===== config.mk =====
export PLATFORM = asap7
export DESIGN_NAME = tr_scan_ctrl
export DESIGN_NICKNAME = d
export VERILOG_FILES = /design/src/rtl/tr_scan_ctrl.sv
export SDC_FILE = /design/constraint.sdc
export NUM_CORES = 1
export LEC_CHECK = 0
export BUFFER_PORTS_ARGS = -buffer_cell BUFx2_ASAP7_75t_R
export CAP_MARGIN = 20
export CORE_ASPECT_RATIO = 1.75
export CORE_UTILIZATION = 25
export CORNER = BC
export CTS_CLUSTER_DIAMETER = 40
export CTS_CLUSTER_SIZE = 24
export DETAILED_ROUTE_END_ITERATION = 6
export PLACE_DENSITY = 0.52
export SLEW_MARGIN = 20
export SYNTH_ARGS = -nofsm -noshare
export SYNTH_HDL_FRONTEND = slang
export SYNTH_SLANG_ARGS = --single-unit

===== constraint.sdc =====
# times in ps, capacitances in fF
create_clock -name clk_i -period 270 [get_ports clk_i]
set_input_delay 27 -clock clk_i [delete_from_list [all_inputs] [get_ports clk_i]]
set_output_delay 27 -clock clk_i [all_outputs]
set_load 10 [all_outputs]

===== src/rtl/tr_scan_ctrl.sv =====
// tr_scan_ctrl: loads TR columns one at a time and streams out the index of
// every set bit, lowest index first, with a valid/ready handshake.
//
// state | meaning
// IDLE  | waiting for start, emit_cnt holds the last session count
// LOAD  | col_ready high, waiting for the next column
// SCAN  | emitting set-bit addresses of the loaded column
// DONE  | one-cycle done pulse, then back to IDLE
module tr_scan_ctrl #(
  parameter int ELEMENT_NUM      = 16,
  parameter int LOG2_ELEMENT_NUM = 4
) (
  input  logic                        clk_i,
  input  logic                        rst_i,
  input  logic                        start_i,
  input  logic                        col_valid_i,
  input  logic [ELEMENT_NUM-1:0]      col_data_i,
  input  logic                        col_last_i,
  output logic                        col_ready_o,
  output logic                        out_valid_o,
  input  logic                        out_ready_i,
  output logic [LOG2_ELEMENT_NUM-1:0] out_addr_o,
  output logic                        out_dup_o,
  output logic                        out_last_o,
  output logic [15:0]                 emit_cnt_o,
  output logic                        busy_o,
  output logic                        done_o
);

  typedef enum logic [1:0] {IDLE, LOAD, SCAN, DONE} state_t;

  state_t                   state_q, state_d;
  logic [ELEMENT_NUM-1:0]   tr_q, tr_d;
  logic                     last_col_q, last_col_d;
  logic                     dup_q, dup_d;
  logic [15:0]              emit_cnt_q, emit_cnt_d;

  logic [ELEMENT_NUM-1:0]      tr_rest;
  logic [LOG2_ELEMENT_NUM-1:0] low_idx;
  logic                        scan_s;
  logic                        col_hs;
  logic                        out_hs;

  // Lowest set bit of TR; scanning downward lets bit 0 win.
  always_comb begin
    low_idx = '0;
    for (int i = ELEMENT_NUM - 1; i >= 0; i--) begin
      if (tr_q[i]) low_idx = LOG2_ELEMENT_NUM'(i);
    end
  end

  // TR with its lowest set bit cleared; zero means the emitted bit was the last.
  assign tr_rest = tr_q & (tr_q - ELEMENT_NUM'(1));

  assign scan_s = (state_q == SCAN);
  assign col_hs = col_valid_i & (state_q == LOAD);
  assign out_hs = scan_s & out_ready_i;

  assign col_ready_o = (state_q == LOAD);
  assign out_valid_o = scan_s;
  assign out_addr_o  = scan_s ? low_idx : '0;
  assign out_dup_o   = scan_s & dup_q;
  assign out_last_o  = scan_s & last_col_q & (tr_q != '0) & (tr_rest == '0);
  assign emit_cnt_o  = emit_cnt_q;
  assign busy_o      = (state_q == LOAD) | scan_s;
  assign done_o      = (state_q == DONE);

  // Next-state and datapath update.
  always_comb begin
    state_d    = state_q;
    tr_d       = tr_q;
    last_col_d = last_col_q;
    dup_d      = dup_q;
    emit_cnt_d = emit_cnt_q;
    case (state_q)
      IDLE: begin
        if (start_i) begin
          state_d    = LOAD;
          emit_cnt_d = '0;
        end
      end
      LOAD: begin
        if (col_hs) begin
          tr_d       = col_data_i;
          last_col_d = col_last_i;
          dup_d      = 1'b0;
          if (col_data_i != '0) state_d = SCAN;
          else if (col_last_i)  state_d = DONE;
        end
      end
      SCAN: begin
        if (out_hs) begin
          tr_d       = tr_rest;
          dup_d      = 1'b1;
          emit_cnt_d = emit_cnt_q + 16'd1;
          if (tr_rest == '0) state_d = last_col_q ? DONE : LOAD;
        end
      end
      DONE: state_d = IDLE;
      default: state_d = IDLE;
    endcase
  end

  // State registers with synchronous reset overriding all inputs.
  always_ff @(posedge clk_i) begin
    if (rst_i) begin
      state_q    <= IDLE;
      tr_q       <= '0;
      last_col_q <= 1'b0;
      dup_q      <= 1'b0;
      emit_cnt_q <= '0;
    end else begin
      state_q    <= state_d;
      tr_q       <= tr_d;
      last_col_q <= last_col_d;
      dup_q      <= dup_d;
      emit_cnt_q <= emit_cnt_d;
    end
  end

endmodule


==> results of run 1 <==
[what timing repair did]
action                     4_1_cts  5_1_grt
pin swaps                        6        0
gates resized for setup          8        1
hold buffers                     3        0
setup endpoints to repair        1        1
setup buffers                    8        0
hold endpoints to repair         3        0
[flip-flops by register name, indices dropped and copies added (netlist names)]
signal	count
emit_cnt_o	16
last_col_q	1
tr_q	16
dup_q	1
state_q	2
[metal layers]
layer	wire, µm	global-route usage
M2	307	0.110
M3	490	0.136
M4	72	0.0182
M5	30	0.0201
M6	0	0
M7	0	0
[worst paths after layout]
check                                      to  slack, ps  cells after the start
worst max-delay path               out_last_o         -6                      7
worst min-delay path                  tr_q[7]          2                      3
worst max register to register     state_q[1]         43                      8
worst min register to register  emit_cnt_o[0]         43                      1
[worst min-delay path, delay by kind of cell]
| family | cells | cell delay [ps] |
|---|---|---|
| compound gates | 1 | 8 |
| simple gates | 1 | 9 |
| buf+inv | 1 | 12 |
[metrics by stage]
step	setup slack (ps)	std cells	power [mW]	util
floorplan	12.7	296	0.787	-
global placement	16.2	457	0.870	0.304
detailed placement	14.5	457	0.871	0.304
CTS	-5.91	476	1.10	0.322
global route	-12.1	476	1.14	0.323
finish	-6.45	476	1.10	0.323
[cells in the final DEF (no fill, tap or decap), types with 6 or more instances in the layout]
| cell type | n |
|---|---|
| BUFx2 | 49 |
| INVx1 | 36 |
| DFFHQNx1 | 35 |
| AO21x1 | 27 |
| BUFx3 | 24 |
| AND2x2 | 23 |
| NAND2x1 | 22 |
| AND3x1 | 18 |
| OR3x1 | 14 |
| OAI21x1 | 11 |
| OR4x1 | 11 |
| AOI21x1 | 10 |
| OA211x2 | 9 |
| AO32x1 | 8 |
| NOR2x1 | 6 |
| OA21x2 | 6 |
[logic make-up after synthesis]
kind of cell               share of synthesized area
buffers and inverters                         0.0923
xor gates and xnor gates                      0.0288
DFF                                            0.305
and+or+nand+nor                                0.314
adders and majority gates                    0.00762
AOI/OAI and AO/OA                              0.252
[power by group through the flow]
stage                     Clock (mW)  Combinational [mW]  Sequential [mW]
after floorplan                    0               0.508            0.279
after global placement             0               0.589            0.281
after detailed placement           0               0.590            0.281
after CTS                      0.201               0.633            0.272
after global routing           0.206               0.660            0.273
final                          0.198               0.634            0.271
[cell type report]
class	count	area, µm²	share of cell area
Timing Repair Buffer	75	5.93	0.136
Sequential cell	36	10.5	0.240
Clock inverter	1	0.0729	0.00167
Clock buffer	7	1.18	0.0270
Multi-Input combinational cell	205	21.0	0.480
Tap cell	114	3.32	0.0761
Inverter	38	1.72	0.0394
==> summary.txt, run 1 <==
Placement
  – IO buf count: 47
  – DP HPWL: 701 µm
  – RD Place Congestion: 0.524
  – Area after DPL: 41.2 µm²

Global routing
  – First-pass GRT wire length: 1410 µm
  – Congestion Overflow GR: 0
  – Vias in the first global route: 2,887
  – Largest net degree at the start of global routing: 19
  – Total GRT Usage: 0.0589

Yosys
  – Cell taking the most area after synthesis: DFFHQNx1
  – Flops & latches, synth: 36
  – Avg Cell Area, Syn: 0.116 µm²
  – Primary FF master, synth: DFFHQNx1
  – Share of the yosys chip area belonging to registers: 0.305
  – Ys async rst share: 0
  – Synth cell types: 34
  – Top area cells in the synthesized netlist: DFFHQNx1 (30%), AO21x1 (6.9%), AND2x2 (6.1%), NAND2x1 (5.6%), AND3x1 (4.8%)
  – Post-Syn Instances: 296
  – Most instantiated cells after synthesis: DFFHQNx1 (36), INVx1 (36), AO21x1 (27)
  – Synth Warn #: 1
  – Yosys top cell area share: 0.305
  – Cell area after synthesis: 34.5 µm²
  – Syn_nets: 318

Detailed routing
  – DRT Wirelength: 900 µm
  – First drt pass iteration count: 3
  – DR vias: 2,887
  – Vias per cell: 6.07
  – Residual DRC: 0
  – First DRT Iteration DRCs: 44
  – WL/cell: 1.89 µm
  – Antenna Nets Post-Route: 0

Worst setup path
  – Worst-path fanout max: 3
  – CP Data Required Time: 243 ps
  – CP peak stage delay: 44 ps
  – Largest delay contributor family on the critical path: simple AND/OR/NAND/NOR gates
  – Launching point of the worst reg2reg path: tr_q[0]
  – Slowest-stage cell, CP: DFFHQNx2
  – Most frequent CP cell: AND5x1
  – Critical path endpoint category: output port
  – Critical path class: flip-flop to output port
  – Critical path, cell by cell: AND4x2 > BUFx3 > AND5x1 > OR3x1 > AND5x1 > AND4x1 > BUFx6f
  – Bufs and invs on worst path: 2
  – Worst endpoint data arrival time: 249 ps
  – Worst Setup SP: tr_q[7]
  – Critical path startpoint category: flip-flop

Power and ir drop
  – Logic pwr share: 0.574
  – P_sw: 0.451 mW
  – Switch share: 0.409
  – Worst vdd rail ir drop: 4.40 mV
  – Pint: 0.652 mW
  – Power share of the sequential group: 0.246
  – LEAKAGE: 29.3 nW
  – Clock share of power: 0.180
  – Power per cell area: 25,200 mW/mm²

Floorplanning
  – Initial Utilization: 0.254
  – Chip Height: 17.5 µm
  – Placement row count: 57
  – # IOs: 48
  – Core Region: 135 µm²
  – Die W: 10.9 µm
  – Die area: 191 µm²

Run status
  – Status: complete, but fails checks
  – Failing checks: negative setup slack

Clocking
  – CTS tree: built
  – Bufs on Longest Clock Path: 2
  – H-tree Lvls: 2
  – Sink Count: 36
  – Worst skew pair latency: 42 ps
  – CTS Root Cell: BUFx4
  – TritonCTS Buffers: 5
  – Worst-path clk slew: 19 ps

Layout
  – P&R area growth vs syn: 26.9%
  – # fillers: 691
  – Antenna Cells: 0
  – Nets@finish: 383
  – Layout cell share with drive strength beyond 1: 0.403
  – Final instance area: 43.7 µm²

Timing
  – Hold Slack: 2.11 ps
  – RSZ-0062 raised after global routing: true
  – Slew Limit Headroom: 0.794
  – Max Freq: 3.62 GHz
  – Minimum clock period: 276 ps
  – Slew at the pin closest to its max-slew limit: 66.0 ps
  – Final worst-path cycle share: 1.02
  – Final WS setup: -6.45 ps
  – Final hold vios: 0
  – Setup Skew: 2.27 ps
  – Post-route setup TNS: -6.45 ps
  – Slew Viols, Final: 0
  – Final setup fails: 1

Hold path
  – Worst hold path type: input pin to flip-flop
  – HP Start: col_data_i[7]

Flow run
  – Maxcap violations: 0
Note: power is estimated with default switching activity, not from simulation.
==> run 2: changes to the inputs <==
--- a/config.mk
+++ b/config.mk
@@ -13,7 +13,8 @@
 export CTS_CLUSTER_DIAMETER = 40
 export CTS_CLUSTER_SIZE = 24
 export DETAILED_ROUTE_END_ITERATION = 6
-export PLACE_DENSITY = 0.52
+export PLACE_DENSITY = 0.53
+export RECOVER_POWER = 25
 export SLEW_MARGIN = 20
 export SYNTH_ARGS = -nofsm -noshare
 export SYNTH_HDL_FRONTEND = slang
==> constraint.sdc (replaced) <==
# times in ps, capacitances in fF
create_clock -name clk_i -period 230 [get_ports clk_i]
set_input_delay 23 -clock clk_i [delete_from_list [all_inputs] [get_ports clk_i]]
set_output_delay 23 -clock clk_i [all_outputs]
set_load 10 [all_outputs]
==> summary.txt, run 2 (synthesized netlist as in run 1, its figures left out) <==
Detailed routing
  – DRT Wirelength: 905 µm (+0.56%)
  – WL/cell: 1.84 µm (-2.5%)
  – Antenna Nets Post-Route: 0 (unchanged)
  – Residual DRC: 0 (unchanged)
  – First drt pass iteration count: 4 (+1)
  – Vias per cell: 5.98 (-1.5%)
  – First DRT Iteration DRCs: 34 (-23%)
  – Routed wl M3: 484 µm (-1.2%)
  – DR vias: 2,934 (+1.6%)
  – Wire length on M2: 297 µm (-3.3%)
  – WL M4: 61 µm (-15%)

Floorplanning
  – Chip Height: 17.5 µm (unchanged)
  – Placement row count: 57 (unchanged)
  – Die area: 191 µm² (unchanged)
  – Core Region: 135 µm² (unchanged)
  – Initial Utilization: 0.254 (unchanged)
  – # IOs: 48 (unchanged)
  – Die W: 10.9 µm (unchanged)

Global routing
  – First-pass GRT wire length: 1430 µm (+1.6%)
  – Vias in the first global route: 2,999 (+3.9%)
  – Congestion Overflow GR: 0 (unchanged)
  – Total GRT Usage: 0.0591 (+0.000202)
  – Largest net degree at the start of global routing: 19 (unchanged)

Placement
  – IO buf count: 47 (unchanged)
  – DP HPWL: 716 µm (+2.1%)
  – RD Place Congestion: 0.512 (-2.3%)
  – Worst slack at placement: -9.20 ps (-23.7 ps)
  – Placed cells: 471 (+3.1%)
  – Area after DPL: 42.7 µm² (+3.5%)

Clocking
  – CTS Root Cell: BUFx4
  – Worst skew pair latency: 43 ps (about the same)
  – TritonCTS Buffers: 5 (unchanged)
  – H-tree Lvls: 2 (unchanged)
  – Bufs on Longest Clock Path: 2 (unchanged)
  – Sink Count: 36 (unchanged)
  – CTS tree: built
  – Worst-path clk slew: 20 ps (+2 ps)

Flow run
  – Maxcap violations: 0 (unchanged)

Hold path
  – Worst hold path type: input pin to flip-flop

Timing
  – Post-route setup TNS: -46.9 ps (-40.5 ps)
  – Final worst-path cycle share: 1.19
  – Slew at the pin closest to its max-slew limit: 66.4 ps (+0.429 ps)
  – Setup Skew: 2.82 ps (+0.553 ps)
  – Final WS setup: -42.9 ps (-36.5 ps)
  – RSZ-0062 raised after global routing: true
  – Final setup fails: 2 (+1)
  – Max Freq: 3.66 GHz
  – Slew Limit Headroom: 0.793 (-0.00134)
  – Slew Viols, Final: 0 (unchanged)
  – Hold Slack: 5.61 ps (+3.51 ps)
  – Final hold vios: 0 (unchanged)
  – Minimum clock period: 273 ps

Layout
  – Final std cells w/o fill: 491 (+3.2%)
  – P&R area growth vs syn: 31.3%
  – Most common cell after layout, fill and taps aside: BUFx2
  – Layout cell share with drive strength beyond 1: 0.438 (+0.0344)
  – Final instance area: 45.2 µm² (+3.5%)
  – Nets@finish: 398 (+3.9%)
  – Antenna Cells: 0 (unchanged)
  – Most frequent cells in the layout: BUFx2 (54), INVx1 (36), DFFHQNx1 (33), BUFx3 (28), AO21x1 (27)
  – Final core utilization: 0.334 (+0.0113)

Worst setup path
  – Worst-path fanout max: 5 (+2)
  – Largest delay contributor family on the critical path: simple AND/OR/NAND/NOR gates
  – Critical path class: flip-flop to output port
  – CP Data Required Time: 207 ps (-36 ps)
  – Critical path endpoint category: output port
  – Slowest-stage cell, CP: DFFHQNx1
  – Critical path, cell by cell: AND4x2 > BUFx6f > AND5x2 > OR3x1 > AND5x1 > AND4x2 > BUFx6f
  – Bufs and invs on worst path: 2 (unchanged)
  – CP peak stage delay: 42 ps (-2 ps)
  – Worst endpoint data arrival time: 250 ps (about the same)
  – Critical path startpoint category: flip-flop

Run status
  – Status: complete, but fails checks
  – Failing checks: negative setup slack

Power and ir drop
  – Power per cell area: 28,800 mW/mm² (+14%)
  – Worst vdd rail ir drop: 5.32 mV (+21%)
  – Power, Total: 1.30 mW (+18%)
  – LEAKAGE: 31.4 nW (+7.1%)
[run 2: cell count changes in the layout (fill, tap and decap cells not counted), sizes merged]
cell | previous run | this run
BUF | 82 | 97
[run 2: cell type report]
type                    count  area (µm²)
fillers                   695        90.2
multi-input cells         205        21.2
flip-flops and latches     36        10.5
repair buffers             90        7.52
well taps                 114        3.32
inverters                  38        1.72
clock buffers               7       0.860
clock inverters             1       0.117
[run 2: worst paths after layout]
path	startpoint	endpoint	slack (ps)	cells past startpoint
hold / removal	col_data_i[8]	tr_q[8]	6	3
setup / recovery	tr_q[7]	out_last_o	-43	7
hold reg to reg	emit_cnt_o[0]	emit_cnt_o[0]	44	1
setup reg to reg	emit_cnt_o[4]	emit_cnt_o[13]	18	6
[run 2: repair_timing]
item,CTS,global route
endpoints found under the hold margin,7,0
hold buffers,7,0
resized for setup,14,5
endpoints found under the setup margin,5,5
pin swaps,6,0
setup buffers,4,1
[run 2: layer usage]
metal	vias to the layer above	global-route usage	share of wire
M7	-	0	0
M6	0	0	0
M5	0	0.0309	0.067
M4	46	0.0120	0.067
M3	151	0.134	0.53
M2	1541	0.109	0.33
M1	1196	-	-
[run 2: power breakdown]
part / switching (mW) / internal, mW / total (mW)
Combinational: 0.424 / 0.376 / 0.800
Clock: 0.0932 / 0.0960 / 0.189
Sequential: 0.0231 / 0.290 / 0.313
Total: 0.541 / 0.761 / 1.30
[run 2: worst min-delay path, cell delays in order]
cell	delay, ps
BUFx2	12
AO32x1	15
AND2x2	13
==> run 3: changes to the inputs <==
--- a/config.mk
+++ b/config.mk
@@ -5,7 +5,6 @@
 export SDC_FILE = /design/constraint.sdc
 export NUM_CORES = 1
 export LEC_CHECK = 0
-export BUFFER_PORTS_ARGS = -buffer_cell BUFx2_ASAP7_75t_R
 export CAP_MARGIN = 20
 export CORE_ASPECT_RATIO = 1.75
 export CORE_UTILIZATION = 25
@@ -13,7 +12,8 @@
 export CTS_CLUSTER_DIAMETER = 40
 export CTS_CLUSTER_SIZE = 24
 export DETAILED_ROUTE_END_ITERATION = 6
-export PLACE_DENSITY = 0.53
+export DONT_BUFFER_PORTS = 1
+export PLACE_DENSITY = 0.49
 export RECOVER_POWER = 25
 export SLEW_MARGIN = 20
 export SYNTH_ARGS = -nofsm -noshare
==> constraint.sdc (replaced) <==
# times in ps, capacitances in fF
create_clock -name clk_i -period 340 [get_ports clk_i]
set_input_delay 34 -clock clk_i [delete_from_list [all_inputs] [get_ports clk_i]]
set_output_delay 34 -clock clk_i [all_outputs]
set_load 10 [all_outputs]
==> summary.txt, run 3 (synthesized netlist as in run 1, its figures left out) <==
Run status
  – Status: finished clean

Layout
  – Antenna Cells: 0 (unchanged)
  – # fillers: 674 (-3.0%)
  – Layout cell share with drive strength beyond 1: 0.276 (-0.162)
  – Nets@finish: 322 (-19%)
  – P&R area growth vs syn: 11.8%
  – Most frequent cells in the layout: INVx1 (36), DFFHQNx1 (36), AO21x1 (27), AND2x2 (24), NAND2x1 (22)
  – Final core utilization: 0.284 (-0.0497)

Timing
  – Slew Viols, Final: 0 (unchanged)
  – Hold Slack: 3.93 ps (-1.68 ps)
  – Slew Limit Headroom: 0.609 (-0.184)
  – Minimum clock period: 328 ps
  – RSZ-0062 raised after global routing: false
  – Max Freq: 3.05 GHz
  – Setup Skew: 2.95 ps (+0.124 ps)
  – Post-route setup TNS: 0 ps (+46.9 ps)
  – Final hold vios: 0 (unchanged)
  – Final worst-path cycle share: 0.964
  – Final WS setup: 12.3 ps (+55.2 ps)
  – Slew at the pin closest to its max-slew limit: 125 ps (+58.8 ps)
  – Final setup fails: 0 (-2)

Global routing
  – Congestion Overflow GR: 0 (unchanged)
  – Largest net degree at the start of global routing: 19 (unchanged)
  – Vias in the first global route: 2,530 (-16%)
  – First-pass GRT wire length: 1360 µm (-4.8%)
  – Total GRT Usage: 0.0578 (-0.00135)

Clocking
  – TritonCTS Buffers: 5 (unchanged)
  – Sink Count: 36 (unchanged)
  – CTS Root Cell: BUFx4
  – Post-CTS Setup Inserts: 0 (-4)
  – H-tree Lvls: 2 (unchanged)
  – Worst-path clk slew: 19 ps (-2 ps)
  – Bufs on Longest Clock Path: 2 (unchanged)
  – Worst skew pair latency: 43 ps (about the same)
  – CTS tree: built

Detailed routing
  – Residual DRC: 0 (unchanged)
  – DR vias: 2,645 (-9.9%)
  – Antenna Nets Post-Route: 0 (unchanged)
  – Vias per cell: 6.37 (+6.7%)
  – First DRT Iteration DRCs: 66 (+94%)
  – WL/cell: 2.17 µm (+18%)
  – DRT Wirelength: 902 µm (-0.33%)
  – First drt pass iteration count: 3 (-1)

Worst setup path
  – Critical path, cell by cell: AND4x2 > AND3x1 > AO21x1 > OA211x2 > AND5x1 > AND4x2
  – Most frequent CP cell: AND4x2
  – Worst endpoint data arrival time: 294 ps (+44 ps)
  – CP Data Required Time: 306 ps (+99 ps)
  – Critical path class: flip-flop to output port
  – Worst Reg2Reg Path Length in Cells: 8 (+2)
  – CP peak stage delay: 58 ps (+16 ps)
  – Slowest-stage cell, CP: DFFHQNx1
  – Worst-path fanout max: 8 (+3)
  – FF-to-FF End: tr_q[11]
  – Flop-to-flop setup slack: 72 ps (+54 ps)
  – Critical path endpoint category: output port
  – Critical path startpoint category: flip-flop
  – Launching point of the worst reg2reg path: state_q[0]

Power and ir drop
  – LEAKAGE: 24.0 nW (-24%)
  – Power share of the sequential group: 0.285 (+0.045)
  – Pint: 0.448 mW (-41%)
  – P_sw: 0.343 mW (-37%)
  – Switch share: 0.434 (+0.0185)
  – Logic pwr share: 0.539 (-0.075)
  – Power per cell area: 20,600 mW/mm² (-29%)
  – Worst vdd rail ir drop: 3.76 mV (-29%)
  – Clock share of power: 0.176 (+0.031)

Placement
  – IO buf count: 0 (-100%)
  – RD Place Congestion: 0.545 (+6.4%)
  – DP HPWL: 714 µm (-0.27%)
  – Worst slack at placement: 53.8 ps (+63.1 ps)

Floorplanning
  – Chip Height: 17.5 µm (unchanged)
  – # IOs: 48 (unchanged)
  – Placement row count: 57 (unchanged)
  – Die area: 191 µm² (unchanged)
  – Initial Utilization: 0.254 (unchanged)
  – Core Region: 135 µm² (unchanged)
  – Die W: 10.9 µm (unchanged)

Hold path
  – Worst hold path type: input pin to flip-flop
  – HP Start: col_data_i[0]
  – Hold path cells: 3 (unchanged)
  – Hold EP: tr_q[0]

Flow run
  – Maxcap violations: 0 (unchanged)
## run 3: timing repair
item,CTS,global route
setup endpoints to repair,0,1
gates resized for setup,0,1
hold buffers,8,0
hold endpoints to repair,11,0
## run 3: layer usage
metal | track usage | vias to the layer above | wire, µm
M7 | 0 | - | 0
M6 | 0 | 0 | 0
M5 | 0.0227 | 0 | 42
M4 | 0.0249 | 34 | 87
M3 | 0.136 | 155 | 502
M2 | 0.0948 | 1412 | 269
M1 | - | 1044 | -
## run 3: worst max-delay path by stage
stage | from | endpoint | slack [ps] | cells after the start
after floorplan | tr_q[6] | out_last_o | 76 | 7
after global placement | tr_q[4] | out_last_o | 56 | 6
after detailed placement | tr_q[4] | out_last_o | 54 | 6
after CTS | tr_q[4] | out_last_o | 5 | 6
after global routing | tr_q[4] | out_last_o | 7 | 6
final | tr_q[4] | out_last_o | 12 | 6
## run 3: through the flow
step                      cells  power [mW]  cell area [µm²]
after global routing        415       0.814             38.5
after detailed placement    399       0.653             36.8
final                       415       0.791             38.5
after CTS                   415       0.793             38.5
after global placement      399       0.653             36.8
after floorplan             296       0.625             34.5
## run 3: critical path: cells and delay by family (launching register included)
kind | cells | cell delay [ps]
AO/OA/AOI/OAI | 2 | 38
flip-flops | 1 | 58
AND/OR/NAND/NOR | 4 | 152
## run 3: cell type report
class / instances / area, µm² / share of cell area
multi-input combinational: 205 / 20.8 / 0.540
timing repair buffer: 14 / 1.09 / 0.0284
tap: 114 / 3.32 / 0.0863
inverter: 38 / 1.72 / 0.0447
sequential: 36 / 10.5 / 0.273
clock inverter: 1 / 0.102 / 0.00265
clock buffer: 7 / 0.977 / 0.0254
## run 3: power groups by stage
stage	registers, mW	clock network, mW	logic, mW
floorplan	0.222	0	0.403
global placement	0.232	0	0.421
detailed placement	0.232	0	0.421
CTS	0.226	0.142	0.425
global route	0.227	0.146	0.440
finish	0.226	0.139	0.427
